File: src/rtl/seg_scan_controller.sv
// Multiplexed 4-digit seven-segment scanner with a shadow/active register pair committed at frame boundaries.
// Latency: registered outputs; a committed value appears at the first SHOW slot of the frame after its boundary.
// Backpressure: none; dataValid is accepted every cycle, and the last write before a boundary wins.
module seg_scan_controller #(
    parameter int TICKS_PER_DIGIT    = 8192,
    parameter int BLANK_TICKS        = 256,
    parameter bit SEGMENT_ACTIVE_LOW = 1'b1,
    parameter bit DIGIT_ACTIVE_LOW   = 1'b1
) (
    input  logic        clock,
    input  logic        notReset,
    input  logic        enable,
    input  logic [15:0] data,
    input  logic [3:0]  dpMask,
    input  logic        dataValid,
    output logic [7:0]  segment,
    output logic [3:0]  digit,
    output logic        frameDone,
    output logic        pending
);

    // Slot counter runs 0..TICKS_PER_DIGIT-1 across BLANK then SHOW of one digit slot.
    localparam int              CW         = $clog2(TICKS_PER_DIGIT);
    localparam logic [CW-1:0]   LAST_TICK  = CW'(TICKS_PER_DIGIT - 1);
    localparam logic [CW-1:0]   LAST_BLANK = CW'(BLANK_TICKS - 1);
    localparam logic [7:0]      SEG_DARK   = SEGMENT_ACTIVE_LOW ? 8'hFF : 8'h00;
    localparam logic [3:0]      DIG_DARK   = DIGIT_ACTIVE_LOW ? 4'hF : 4'h0;

    typedef enum logic [1:0] {
        IDLE  = 2'd0,
        BLANK = 2'd1,
        SHOW  = 2'd2
    } state_t;

    state_t        state;
    state_t        nxt_state;
    logic [1:0]    index;
    logic [1:0]    nxt_index;
    logic [CW-1:0] count;
    logic [CW-1:0] nxt_count;
    logic          boundary;

    logic [15:0]   shadow_data;
    logic [3:0]    shadow_dp;
    logic [15:0]   active_data;
    logic [3:0]    active_dp;

    logic [3:0]    show_nib;
    logic          show_dp;
    logic [7:0]    seg_raw;
    logic [7:0]    seg_show;
    logic [3:0]    dig_raw;
    logic [3:0]    dig_show;

    // Active-high g..a pattern for one hex nibble.
    function automatic logic [6:0] hex_decode(input logic [3:0] nib);
        case (nib)
            4'h0:    hex_decode = 7'h3F;
            4'h1:    hex_decode = 7'h06;
            4'h2:    hex_decode = 7'h5B;
            4'h3:    hex_decode = 7'h4F;
            4'h4:    hex_decode = 7'h66;
            4'h5:    hex_decode = 7'h6D;
            4'h6:    hex_decode = 7'h7D;
            4'h7:    hex_decode = 7'h07;
            4'h8:    hex_decode = 7'h7F;
            4'h9:    hex_decode = 7'h6F;
            4'hA:    hex_decode = 7'h77;
            4'hB:    hex_decode = 7'h7C;
            4'hC:    hex_decode = 7'h39;
            4'hD:    hex_decode = 7'h5E;
            4'hE:    hex_decode = 7'h79;
            default: hex_decode = 7'h71;
        endcase
    endfunction

    // Next state, digit index and slot count; flags the edge that opens a new frame.
    always_comb begin
        nxt_state = state;
        nxt_index = index;
        nxt_count = count;
        boundary  = 1'b0;
        if (!enable) begin
            nxt_state = IDLE;
            nxt_index = 2'd0;
            nxt_count = '0;
        end else begin
            case (state)
                IDLE: begin
                    nxt_state = BLANK;
                    nxt_index = 2'd0;
                    nxt_count = '0;
                    boundary  = 1'b1;
                end
                BLANK: begin
                    nxt_count = count + 1'b1;
                    if (count == LAST_BLANK) begin
                        nxt_state = SHOW;
                    end
                end
                SHOW: begin
                    if (count == LAST_TICK) begin
                        nxt_state = BLANK;
                        nxt_count = '0;
                        nxt_index = index + 2'd1;
                        boundary  = (index == 2'd3);
                    end else begin
                        nxt_count = count + 1'b1;
                    end
                end
                default: begin
                    nxt_state = IDLE;
                    nxt_index = 2'd0;
                    nxt_count = '0;
                end
            endcase
        end
    end

    // Pattern for the digit about to be shown, taken only from the active register.
    always_comb begin
        case (nxt_index)
            2'd0:    show_nib = active_data[15:12];
            2'd1:    show_nib = active_data[11:8];
            2'd2:    show_nib = active_data[7:4];
            default: show_nib = active_data[3:0];
        endcase
        show_dp  = active_dp[nxt_index];
        seg_raw  = {show_dp, hex_decode(show_nib)};
        seg_show = SEGMENT_ACTIVE_LOW ? ~seg_raw : seg_raw;
        dig_raw  = 4'b0001 << nxt_index;
        dig_show = DIGIT_ACTIVE_LOW ? ~dig_raw : dig_raw;
    end

    // Scan FSM with registered outputs; outputs follow the state being entered on the same edge.
    always_ff @(posedge clock or negedge notReset) begin
        if (!notReset) begin
            state     <= IDLE;
            index     <= 2'd0;
            count     <= '0;
            frameDone <= 1'b0;
            segment   <= SEG_DARK;
            digit     <= DIG_DARK;
        end else begin
            state     <= nxt_state;
            index     <= nxt_index;
            count     <= nxt_count;
            frameDone <= boundary;
            if (nxt_state == SHOW) begin
                segment <= seg_show;
                digit   <= dig_show;
            end else begin
                segment <= SEG_DARK;
                digit   <= DIG_DARK;
            end
        end
    end

    // Shadow capture and frame-boundary commit; a write on the boundary edge bypasses the shadow.
    always_ff @(posedge clock or negedge notReset) begin
        if (!notReset) begin
            shadow_data <= 16'h0000;
            shadow_dp   <= 4'h0;
            active_data <= 16'h0000;
            active_dp   <= 4'h0;
            pending     <= 1'b0;
        end else begin
            if (dataValid) begin
                shadow_data <= data;
                shadow_dp   <= dpMask;
            end
            if (boundary) begin
                pending <= 1'b0;
                if (dataValid) begin
                    active_data <= data;
                    active_dp   <= dpMask;
                end else if (pending) begin
                    active_data <= shadow_data;
                    active_dp   <= shadow_dp;
                end
            end else if (dataValid) begin
                pending <= 1'b1;
            end
        end
    end

endmodule

File: config.mk
export PLATFORM = ihp-sg13g2
export DESIGN_NAME = seg_scan_controller
export DESIGN_NICKNAME = d
export VERILOG_FILES = /design/src/rtl/seg_scan_controller.sv
export SDC_FILE = /design/constraint.sdc
export NUM_CORES = 1
export LEC_CHECK = 0
export ABC_AREA = 1
export BUFFER_PORTS_ARGS = -buffer_cell sg13g2_buf_2
export CAP_MARGIN = 10
export CORE_MARGIN = 18
export CORE_UTILIZATION = 34
export CTS_BUF_LIST = sg13g2_buf_16
export DETAILED_ROUTE_END_ITERATION = 8
export HOLD_SLACK_MARGIN = 0.06
export SLEW_MARGIN = 10
export SYNTH_ARGS = -nofsm -noshare
export SYNTH_HDL_FRONTEND = slang
export SYNTH_SLANG_ARGS = --single-unit
File: constraint.sdc
create_clock -name clock -period 2.1 [get_ports clock]
set_input_delay 0.42 -clock clock [delete_from_list [all_inputs] [get_ports clock]]
set_output_delay 0.42 -clock clock [all_outputs]
set_load 0.02 [all_outputs]
==> results of run 1 <==
==> cells in the mapped netlist, drive strengths merged <==
library cell	instances	share of area (%)
dfrbpq	71	59
a21oi	8	1.2
nand4	4	0.74
o21ai	11	1.7
inv	47	4.6
nor2	38	5.1
nand3	20	3.1
nand2	53	7.1
nor2b	4	0.68
buf	7	1.1
mux2	36	11
and4	1	0.25
nand2b	1	0.15
nor3	20	3.6
==> registers in the layout, indices dropped and copies added, names as in the netlist <==
| register | count |
|---|---|
| frameDone | 1 |
| active_dp | 4 |
| segment | 8 |
| shadow_data | 16 |
| digit | 4 |
| shadow_dp | 4 |
| active_data | 16 |
| pending | 1 |
| state | 2 |
| count | 13 |
| index | 2 |
==> through the flow <==
stage,power [W],instances
final,0.00395,426
after global routing,0.00408,426
after CTS,0.00396,416
after detailed placement,0.00229,380
after global placement,0.00228,380
after floorplan,0.00220,321
==> layout by cell type (no fill, tap or decap), types with 17 or more instances in the layout <==
| cell | Yosys | final |
|---|---|---|
| mux2_1 | 36 | 36 |
| dfrbpq_1 | 71 | 69 |
| nand2_1 | 44 | 37 |
| buf_16 | 0 | 17 |
| buf_2 | 1 | 46 |
| inv_1 | 44 | 53 |
| nand3_1 | 20 | 20 |
| nor2_1 | 32 | 30 |
| buf_1 | 4 | 35 |
==> routing by layer <==
metal   GRT usage [%]  up-vias
Metal1              -     1302
Metal2           11.5     1021
Metal3           7.69       45
Metal4              0        0
Metal5              0        -
==> cells by family after synthesis <==
group           after synthesis  synth area share [%]
simple gates                141                  20.7
buf+inv                      54                  5.73
mux                          36                  11.2
compound gates               19                  2.94
flops                        71                  59.4
==> path summary, 6_finish.rpt <==
kind / start / to / slack, ps / cells past startpoint
worst min register to register: count[8]$_DFF_PN0_ / count[8]$_DFF_PN0_ / 300 / 2
max in group asynchronous: notReset / shadow_data[12]$_DFFE_PN0P_ / 1140 / 3
worst max register to register: count[0]$_DFF_PN0_ / segment[3]$_DFF_PN1_ / 30 / 18
worst max-delay path: count[0]$_DFF_PN0_ / segment[3]$_DFF_PN1_ / 30 / 18
min in group asynchronous: notReset / shadow_dp[0]$_DFFE_PN0P_ / 440 / 1
worst min-delay path: count[8]$_DFF_PN0_ / count[8]$_DFF_PN0_ / 300 / 2
==> power by group through the flow <==
stage	registers [W]	clock network, W	logic, W
2_1_floorplan	0.00201	0	0.000186
3_3_place_gp	0.00202	0	0.000259
3_5_place_dp	0.00202	0	0.000262
4_1_cts	0.00201	0.00167	0.000278
5_1_grt	0.00202	0.00172	0.000332
6_report	0.00201	0.00164	0.000299
==> worst max-delay path, cell delays in order (launching register included) <==
cell and delay [ps]:
dfrbpq_2 190, nand2_2 70, nor3_2 90, nand4_1 150, nor3_2 110, nand3_1 120, nor3_2 170, nand3_1 160
nand2_2 70, nand3_1 120, buf_8 120, nand3_1 40, nand2_1 60, nor2_2 130, buf_1 110, nand2_2 70
nand3_1 40, nand2_1 60, a21oi_1 60
==> final cells by class <==
class	instances	share of cell area, %
multi-input cells	196	28.1
repair buffers	86	10.3
clock inverters	9	0.661
clock buffers	17	10.4
flip-flops and latches	71	47.0
inverters	47	3.62
==> timing repair <==
item | in CTS | in global routing
cloned | 0 | 0
setup endpoints to repair | 5 | 23
resized for setup | 9 | 10
pin swaps | 13 | 14
setup buffers | 10 | 10
==> impl_results.md, run 1 <==
- Antenna violations before repair: 0
- Post-synthesis sequential area ratio: 59.4%
- Site row count: 34
- Fin worst setup slack: 26.9 ps
- Worst Max-Slew Pin Slew: 227 ps
- Combinational Power Share: 7.6%
- CP Class: flip-flop to flip-flop
- Final GP Congestion: 0.473
- Mapped Area: 0.00585 sq mm
- Hold Path Class: flip-flop to flip-flop
- Metal3 WL: 4150 microns
- Die H: about 170 microns
- Post-DR wirelength/cell: 21.9 microns
- Sink Count: a little over 70
- CTS H-tree lvls: 4
- Clock Tree Root: buf_16
- DP HPWL: between 6000 and 7000 microns
- Synth Area per Inst: 18.2 sq um
- DR vias: 2368
- CTS tree: built
- Fraction of layout cells with a size suffix above 1: between 20% and 30%
- DIE AREA: 0.0280 sq mm
- CTS Buf Count: 17
- Final number of setup-violating endpoints: 0
- Data required time at the worst endpoint: 2190 ps
- Leakage Power: 631 nW
- Sw frac: roughly 17%
- Num tapcells: 0
- Fin util: 44.2%
- Nets: 443
- DRC Markers: 0
- CP startpoint kind: flip-flop
- P per Cell Area: approximately 530 mW/mm^2
- Mapped Cells: 321
- Area grow syn2layout: 26.7%
- Largest net degree at the start of global routing: 17
- Outcome: finished with violations
- Synth warn: 1
- Peak Freq: 482 MHz
- Starting density of the core: 34.9%
- I/O Pins: 38
- Number of global-route vias before repair: 2450
- Max_slew headroom: between 90% and 100%
- Filler cells: 1016
- Storage element area: 0.00348 sq mm
- Max-cap viol count: 0
- Reg clk slew, reported paths: ~20 ps
- Final setup TNS: 0 ps
- Skew-Pair Late Insertion Delay: between 200 and 250 ps
- Routed vias/inst: ~5.6
- Final Instance Area: 0.00742 sq mm
- IO Port Bufs: 37
- Critical Path AT: 2170 ps
- Period utilization: 98.7%
- Count of different cell masters after synthesis: 22
- Tmin final: 2070 ps
- Crit. End Element: flip-flop
- Total gr overflow: 0
- P_sw: 0.000654 W
- Metal2 WL: 4920 microns
- DP Worst Slack: -31.5 ps
- Area occupied by multi-input gates: about 0.0021 sq mm
- Pins over their slew limit: 0
- Crit path max fanout: 8
- Max Used Layer: Metal4
- RSZ-0062 raised after global routing: yes
- Die width: 167 microns
- Failing checks: max-fanout violations
- Pint: between 0.003 and 0.004 W
- Core area: 0.0168 sq mm
- CTS Buffer Depth: 2
- First-pass iteration count of the detailed router: 4
- Wire length on Metal4: 274 microns
- GRT Util Overall: 4.69%
- Clock network power share: 41.5%
- Final wirelength: between 9000 and 10000 microns
- Routed Antenna Nets: 0
- Final Hold Vio Count: 0
- Flop pwr share: around 50%
- First-pass GRT wire length: 14700 microns
- ANT cells: 0
- Clock Skew: 9.28 ps
- Placement Cell Area: between 0.006 and 0.007 sq mm
- Hold_ws: approximately 300 ps
- Seq cells post-synth: 71
- VDD IR max: 22.3 mV
- Drt initial violations: about 110
- Hold-fix buffers at CTS: 0
- Post-Syn Nets: between 300 and 400
- Max-fanout violation count: 1
(Power assumes the default switching activity.)
==> run 2, diff against run 1 <==
--- a/config.mk
+++ b/config.mk
@@ -5,7 +5,6 @@
 export SDC_FILE = /design/constraint.sdc
 export NUM_CORES = 1
 export LEC_CHECK = 0
-export ABC_AREA = 1
 export BUFFER_PORTS_ARGS = -buffer_cell sg13g2_buf_2
 export CAP_MARGIN = 10
 export CORE_MARGIN = 18
==> constraint.sdc (replaced) <==
create_clock -name clock -period 2.1 [get_ports clock]
set_input_delay 0.42 -clock clock [delete_from_list [all_inputs] [get_ports clock]]
set_output_delay 0.42 -clock clock [all_outputs]
set_load 0.1 [all_outputs]
==> run 2 against run 1 <==
Net effect: the run still ends with max-fanout violations unresolved; via count rose by 3.9%; area after synthesis is 3.5% higher; register-to-register slack improved by 120 ps; die area is 2.7% higher; sequential cell count is the same.
==> impl_results.md, run 2 <==
- Final number of setup-violating endpoints: 0 (unchanged)
- Mapped Area: 0.00606 sq mm (+3.5%)
- Slowest stage delay, CP: 310 ps (+120 ps)
- CP Launch Point: count[0]$_DFF_PN0_
- Final wirelength: 10000 microns (+7.6%)
- Hold path depth: 1 (-1)
- Critical Path AT: 2050 ps (-120 ps)
- Flop pwr share: 51.0% (about the same)
- Seq cells post-synth: 71 (unchanged)
- Failing checks: max-fanout violations
- Crit. End Element: flip-flop
- Site row count: 35 (+2.9%)
- Hold Path Class: flip-flop to flip-flop
- DP Worst Slack: 44.5 ps (+76.0 ps)
- GRT Util Overall: 5.02% (+0.33 points)
- Final setup TNS: 0 ps (unchanged)
- Slowest cell on the critical path: a221oi_1
- Final Instance Count excl. Fillers: 397 (-6.8%)
- Final Hold Vio Count: 0 (unchanged)
- Tmin final: 1950 ps (-125 ps)
- Worst Max-Slew Pin Slew: 293 ps (+65.8 ps)
- DR vias: 2461 (+3.9%)
- Total gr overflow: 0 (unchanged)
- CP delay by family, top: simple AND/OR/NAND/NOR gates
- Mapped Cells: 306 (-4.7%)
- Period utilization: 92.8% (-5.9 points)
- Num tapcells: 0 (unchanged)
- Pint: 0.00331 W (+0.38%)
- Count of different cell masters after synthesis: 27 (+23%)
- Bufs and invs on worst path: 2 (unchanged)
- CTS Buffer Depth: 2 (unchanged)
- Post-synthesis sequential area ratio: 57.4% (-2.0 points)
- FF-to-FF End: segment[0]$_DFF_PN1_
- Synth Area per Inst: 19.8 sq um (+8.5%)
- CTS H-tree lvls: 4 (unchanged)
- Crit-path cells: nand4_1 -> buf_4 -> buf_1 -> nor4_2 -> and4_2 -> o21ai_1 -> a21o_1 -> a221oi_1 -> nand4_1 -> and4_1
- Hold endpoint: count[0]$_DFF_PN0_
- Nets: 414 (-6.5%)
- Most frequent cells in the layout: dfrbpq_1, mux2_1, nor2_1, buf_2, buf_1
- Cell taking the most area after synthesis: dfrbpq_1
- Die H: 169 microns (+1.4%)
- Routed vias/inst: 6.20 (+12%)
- Die width: 169 microns (+1.4%)
- RSZ-0062 raised after global routing: no
- Clock network power share: 41.3% (-0.2 points)
- DIE AREA: 0.0287 sq mm (+2.7%)
- VDD IR max: 5.51 mV (-75%)
- Post-DR wirelength/cell: 25.3 microns (+15%)
- Fraction of layout cells with a size suffix above 1: 15.4% (-9.0 points)
- DRC Markers: 0 (unchanged)
- Max-cap viol count: 0 (unchanged)
- Peak Freq: 513 MHz (+6.4%)
- Routed Antenna Nets: 0 (unchanged)
- Largest net degree at the start of global routing: 17 (unchanged)
- Number of global-route vias before repair: 2656 (+8.4%)
- Final Instance Area: 0.00743 sq mm (+0.15%)
- Reg clk slew, reported paths: 20 ps (about the same)
- Most frequent cells after synthesis: dfrbpq_1, mux2_1, nor2_1
- Top cells by area, synth: dfrbpq_1, mux2_1, nor2_1, nand3_1, a221oi_1
- P per Cell Area: 534 mW/mm^2 (+0.25%)
- Skew-Pair Late Insertion Delay: 210 ps (about the same)
- Core area: 0.0176 sq mm (+4.8%)
- Sw frac: 16.6% (about the same)
- CP startpoint kind: flip-flop
- Area grow syn2layout: 22.6%
- Final Power: 0.00397 W (+0.40%)
- DP HPWL: 7650 microns (+12%)
- Synth Flop Type: dfrbpq_1
- Leakage Power: 684 nW (+8.3%)
- Biggest regs: active_data: 16 flops, shadow_data: 16 flops, count: 13 flops
- CTS tree: built
- Synth warn: 1 (unchanged)
- P_sw: 0.000657 W (+0.48%)
- Fin worst setup slack: 152 ps (+125 ps)
- Drt initial violations: 87 (-22%)
- Sink Count: 71 (unchanged)
- Critical path's most frequent cell: nand4_1
- R2R depth: 10 (-8)
- Placed Instances: 365 (-3.9%)
- CP Class: flip-flop to flip-flop
- Count leader, synth: dfrbpq_1
- First-pass GRT wire length: 16200 microns (+9.7%)
- ANT cells: 0 (unchanged)
- CTS Buf Count: 17 (unchanged)
- Flop2flop setup slack: 150 ps (+120 ps)
- Hold_sp: count[0]$_DFF_PN0_
- Pins over their slew limit: 0 (unchanged)
- Clock Tree Root: buf_16
- Top cell type's share of synthesized area: 57.4% (-2.0 points)
- Final GP Congestion: 0.480 (+1.4%)
- First-pass iteration count of the detailed router: 4 (unchanged)
- I/O Pins: 38 (unchanged)
- Combinational Power Share: 7.7% (about the same)
- Outcome: finished with violations
- IO Port Bufs: 37 (unchanged)
- Reg2reg start: count[0]$_DFF_PN0_
- Max-fanout violation count: 1 (unchanged)
- Crit path max fanout: 5 (-3)
- Post-Syn Nets: 330 (-4.3%)
- Data required time at the worst endpoint: 2200 ps (about the same)
- Max_slew headroom: 88.3% (-2.6 points)
- Clock Skew: 12.3 ps (+3.01 ps)
- Commonest non-fill, non-tap cell in the layout: dfrbpq_1
- Placement Cell Area: 0.00655 sq mm (+2.7%)
- Antenna violations before repair: 0 (unchanged)
- Starting density of the core: 34.4% (-0.45 points)
-- run 2: changes by cell type after synthesis, sizes merged, moves of 7 or more --
cell	before	now
a21o	0	8
a221oi	0	8
inv	47	21
mux2	36	46
nand2	53	16
nor3	20	5
xnor2	0	7
-- run 2: logic make-up after synthesis --
family / after synthesis / share of synthesized area [%]
muxes: 46 / 13.8
and+or+nand+nor: 110 / 16.0
buffers and inverters: 29 / 2.85
DFF: 71 / 57.4
AOI/OAI and AO/OA: 37 / 6.80
xor gates and xnor gates: 13 / 3.12
-- run 2: routing by layer --
metal	wire length, microns	share of wire [%]	vias to the layer above	GRT usage, %
Metal2	5190	52	1097	12.0
Metal4	260	2.6	0	0
Metal1	-	-	1306	-
Metal3	4600	46	58	8.49
Metal5	0	0	-	0
-- run 2: how the worst max path moves through the flow --
stage	depth (start not counted)	to	slack, ps
6_report	10	segment[0]$_DFF_PN1_	150
5_1_grt	9	segment[6]$_DFF_PN1_	6
4_1_cts	9	segment[1]$_DFF_PN1_	50
3_5_place_dp	9	segment[1]$_DFF_PN1_	40
3_3_place_gp	8	segment[1]$_DFF_PN1_	130
2_1_floorplan	9	segment[0]$_DFF_PN1_	180
-- run 2: final cells by class --
class	count	area (sq um)
inverters	21	114
repair buffers	73	604
fillers	1046	10200
clock inverters	9	49.0
multi-input cells	206	2410
flip-flops and latches	71	3480
clock buffers	17	771
-- run 2: worst register-to-register path: stages, from the launching register on --
cell      delay, ps
dfrbpq_1        220
nand4_1         110
buf_4           110
buf_1            70
nor4_2          190
and4_2          270
o21ai_1          90
a21o_1          180
a221oi_1        310
nand4_1         170
and4_1          120
-- run 2: through the flow --
step	hold slack, ps	util (%)
finish	312	42.2
global route	322	42.2
CTS	315	41.9
detailed placement	307	37.2
global placement	294	37.2
floorplan	283	-
-- run 2: power by group through the flow --
stage               clock [W]  sequential (W)  combinational [W]
CTS                   0.00166         0.00203           0.000304
detailed placement          0         0.00204           0.000302
finish                0.00164         0.00202           0.000305
floorplan                   0         0.00203           0.000211
global placement            0         0.00204           0.000298
global route          0.00173         0.00204           0.000337
-- run 2: what timing repair did --
item | in CTS | in global routing
hold buffers | 0 | 0
endpoints found under the setup margin | 0 | 10
setup buffers | 0 | 6
gates resized for setup | 0 | 1
==> run 3, diff against run 2 <==
--- a/config.mk
+++ b/config.mk
@@ -5,11 +5,11 @@
 export SDC_FILE = /design/constraint.sdc
 export NUM_CORES = 1
 export LEC_CHECK = 0
+export ABC_CLOCK_PERIOD_IN_PS = 2100
 export BUFFER_PORTS_ARGS = -buffer_cell sg13g2_buf_2
 export CAP_MARGIN = 10
 export CORE_MARGIN = 18
 export CORE_UTILIZATION = 34
-export CTS_BUF_LIST = sg13g2_buf_16
 export DETAILED_ROUTE_END_ITERATION = 8
 export HOLD_SLACK_MARGIN = 0.06
 export SLEW_MARGIN = 10
==> constraint.sdc (replaced) <==
create_clock -name clock -period 2.1 [get_ports clock]
set_input_delay 0.21 -clock clock [delete_from_list [all_inputs] [get_ports clock]]
set_output_delay 0.21 -clock clock [all_outputs]
set_load 0.1 [all_outputs]
==> run 3 against run 2 <==
Net effect: combinational power about the same; die area unchanged; critical endpoint unchanged; register-to-register slack got worse by 40 ps; the flow still finishes with violations (max-fanout violations); fmax decreased by 1.8%; routed wire length decreased by 0.18%; critical path type unchanged; largest cell class unchanged; power decreased by 17%; first-iteration DRC count increased by 13%; final cell count decreased by 1.5%; core utilization decreased by 2.4 points.
==> impl_results.md, run 3 (same netlist as run 2, synthesis figures left out) <==
- Outcome: finished with violations
- Failing checks: max-fanout violations
- Antenna violations before repair: 0 (unchanged)
- Number of global-route vias before repair: 2556 (-3.8%)
- Busiest grt layer: Metal2
- I/O Pins: 38 (unchanged)
- Reg2reg start: count[0]$_DFF_PN0_
- Area grow syn2layout: 15.8%
- Critical Path AT: 2210 ps (+160 ps)
- Pins over their slew limit: 0 (unchanged)
- Leakage Power: 697 nW (+1.9%)
- Fin worst setup slack: 115 ps (-36.7 ps)
- Critical path's most frequent cell: nand4_1
- Flop2flop setup slack: 120 ps (-40 ps)
- Post-DR wirelength/cell: 25.7 microns (+1.4%)
- Final GP Congestion: 0.480 (+0.15%)
- CP Launch Point: count[0]$_DFF_PN0_
- DIE AREA: 0.0287 sq mm (unchanged)
- R2R depth: 10 (unchanged)
- DR vias: 2423 (-1.5%)
- GR Metal3 Demand/Resource: 8.13% (-0.37 points)
- Max-fanout violation count: 1 (unchanged)
- Clock Tree Root: buf_4
- Max-cap viol count: 0 (unchanged)
- FF-to-FF End: segment[0]$_DFF_PN1_
- Peak Freq: 504 MHz (-1.8%)
- Placed Instances: 364 (-0.27%)
- Core area: 0.0176 sq mm (unchanged)
- Crit-path cells: nand4_1 -> buf_4 -> nor4_2 -> mux2_1 -> nor2_1 -> inv_1 -> a21o_1 -> a221oi_1 -> nand4_1 -> and4_1
- Worst Max-Slew Pin Slew: 325 ps (+31.8 ps)
- Crit. End Element: flip-flop
- Die width: 169 microns (unchanged)
- P per Cell Area: 467 mW/mm^2 (-12%)
- CTS H-tree lvls: 4 (unchanged)
- Routed Antenna Nets: 0 (unchanged)
- Data required time at the worst endpoint: 2320 ps (+120 ps)
- CTS Buf Count: 17 (unchanged)
- First-pass iteration count of the detailed router: 4 (unchanged)
- DP HPWL: 7760 microns (+1.5%)
- Routed vias/inst: 6.20 (about the same)
- Tmin final: 1980 ps (+36.7 ps)
- Biggest regs: active_data: 16 flops, shadow_data: 16 flops, count: 13 flops
- Crit path to: segment[0]$_DFF_PN1_
- Period utilization: 94.5% (+1.7 points)
- Reg clk slew, reported paths: 30 ps (about the same)
- Drt initial violations: 98 (+13%)
- Final wirelength: 10000 microns (-0.18%)
- GRT Util Overall: 5.03% (+0.0069 points)
- Num tapcells: 0 (unchanged)
- CTS tree: built
- Die H: 169 microns (unchanged)
- Starting density of the core: 34.4% (unchanged)
- Final Instance Count excl. Fillers: 391 (-1.5%)
- Crit path max fanout: 5 (unchanged)
- DP Worst Slack: 29.7 ps (-14.8 ps)
- DRC Markers: 0 (unchanged)
- Final number of setup-violating endpoints: 0 (unchanged)
- CTS Buffer Depth: 2 (unchanged)
- Slowest cell on the critical path: a221oi_1
- VDD IR max: 3.63 mV (-34%)
- Commonest non-fill, non-tap cell in the layout: dfrbpq_1
- IO Port Bufs: 37 (unchanged)
- Most frequent cells in the layout: dfrbpq_1, mux2_1, nor2_1, buf_2, inv_1
- Largest net degree at the start of global routing: 17 (unchanged)
- Grt Metal2 use: 12.4% (+0.42 points)
- Sink Count: 71 (unchanged)
- Nets: 408 (-1.4%)
- CP startpoint kind: flip-flop
- Total gr overflow: 0 (unchanged)
- ANT cells: 0 (unchanged)
- First-pass GRT wire length: 16100 microns (-0.62%)
- Skew-Pair Late Insertion Delay: 340 ps (+130 ps)
- Site row count: 35 (unchanged)
- Hold path depth: 2 (+1)
- Hold_sp: dpMask[0]
- Hold Path Class: primary input to flip-flop
- RSZ-0062 raised after global routing: yes
- Final setup TNS: 0 ps (unchanged)
- Final Hold Vio Count: 0 (unchanged)
- GR Layer Usage Metal4: 0.0958% (+0.096 points)
- Clock Skew: 6.06 ps (-6.23 ps)
- CP Class: flip-flop to flip-flop
- Fraction of layout cells with a size suffix above 1: 16.1% (+0.75 points)
- Max_slew headroom: 87.0% (-1.3 points)
- Slowest stage delay, CP: 320 ps (about the same)
run 3: cell types whose count changed in the layout (fill, tap and decap cells not counted):
cell      change
nand2b_1      -1
buf_4         +1
buf_2         +1
buf_8        +16
nand2b_2      +1
buf_16       -17
buf_1         -7
run 3: final cells by class:
| type | instances | area [sq um] |
|---|---|---|
| clock buffer | 17 | 392 |
| multi-input combinational | 206 | 2410 |
| inverter | 21 | 114 |
| fill | 1090 | 10600 |
| clock inverter | 9 | 49.0 |
| sequential | 71 | 3480 |
| timing repair buffer | 67 | 562 |
run 3: worst min path at each step:
stage | slack [ps] | to
floorplan | 280 | count[0]$_DFF_PN0_
global placement | 290 | count[0]$_DFF_PN0_
detailed placement | 310 | count[0]$_DFF_PN0_
CTS | 70 | shadow_dp[0]$_DFFE_PN0P_
global route | 60 | shadow_data[7]$_DFFE_PN0P_
finish | 90 | shadow_dp[0]$_DFFE_PN0P_
run 3: per-stage QoR:
stage / power (W) / hold WS (ps) / cell area [sq um] / utilization, %
finish: 0.00328 / 85.8 / 7010 / 39.9
floorplan: 0.00224 / 283 / 6060 / -
detailed placement: 0.00234 / 308 / 6540 / 37.2
global route: 0.00340 / 64.6 / 7010 / 39.9
global placement: 0.00233 / 295 / 6540 / 37.2
CTS: 0.00330 / 71.3 / 6990 / 39.7
run 3: metal layers:
layer / up-vias / wire (microns)
Metal1: 1290 / -
Metal2: 1084 / 5210
Metal3: 49 / 4580
Metal4: 0 / 239
Metal5: - / 0
run 3: critical path: cells and delay by family (launching register included):
kind	cells	cell delay (ps)
compound gates	2	490
buf+inv	2	190
flops	1	230
mux	1	210
simple gates	5	750
run 3: power by group:
group	total [W]	internal, W	switching [W]
logic	0.000308	0.000155	0.000153
registers	0.00202	0.00197	0.0000454
clock network	0.000951	0.000586	0.000364
run 3: what timing repair did:
action | CTS | global route
resized for setup | 0 | 3
setup buffers | 0 | 1
endpoints found under the setup margin | 0 | 20
hold buffers | 0 | 0
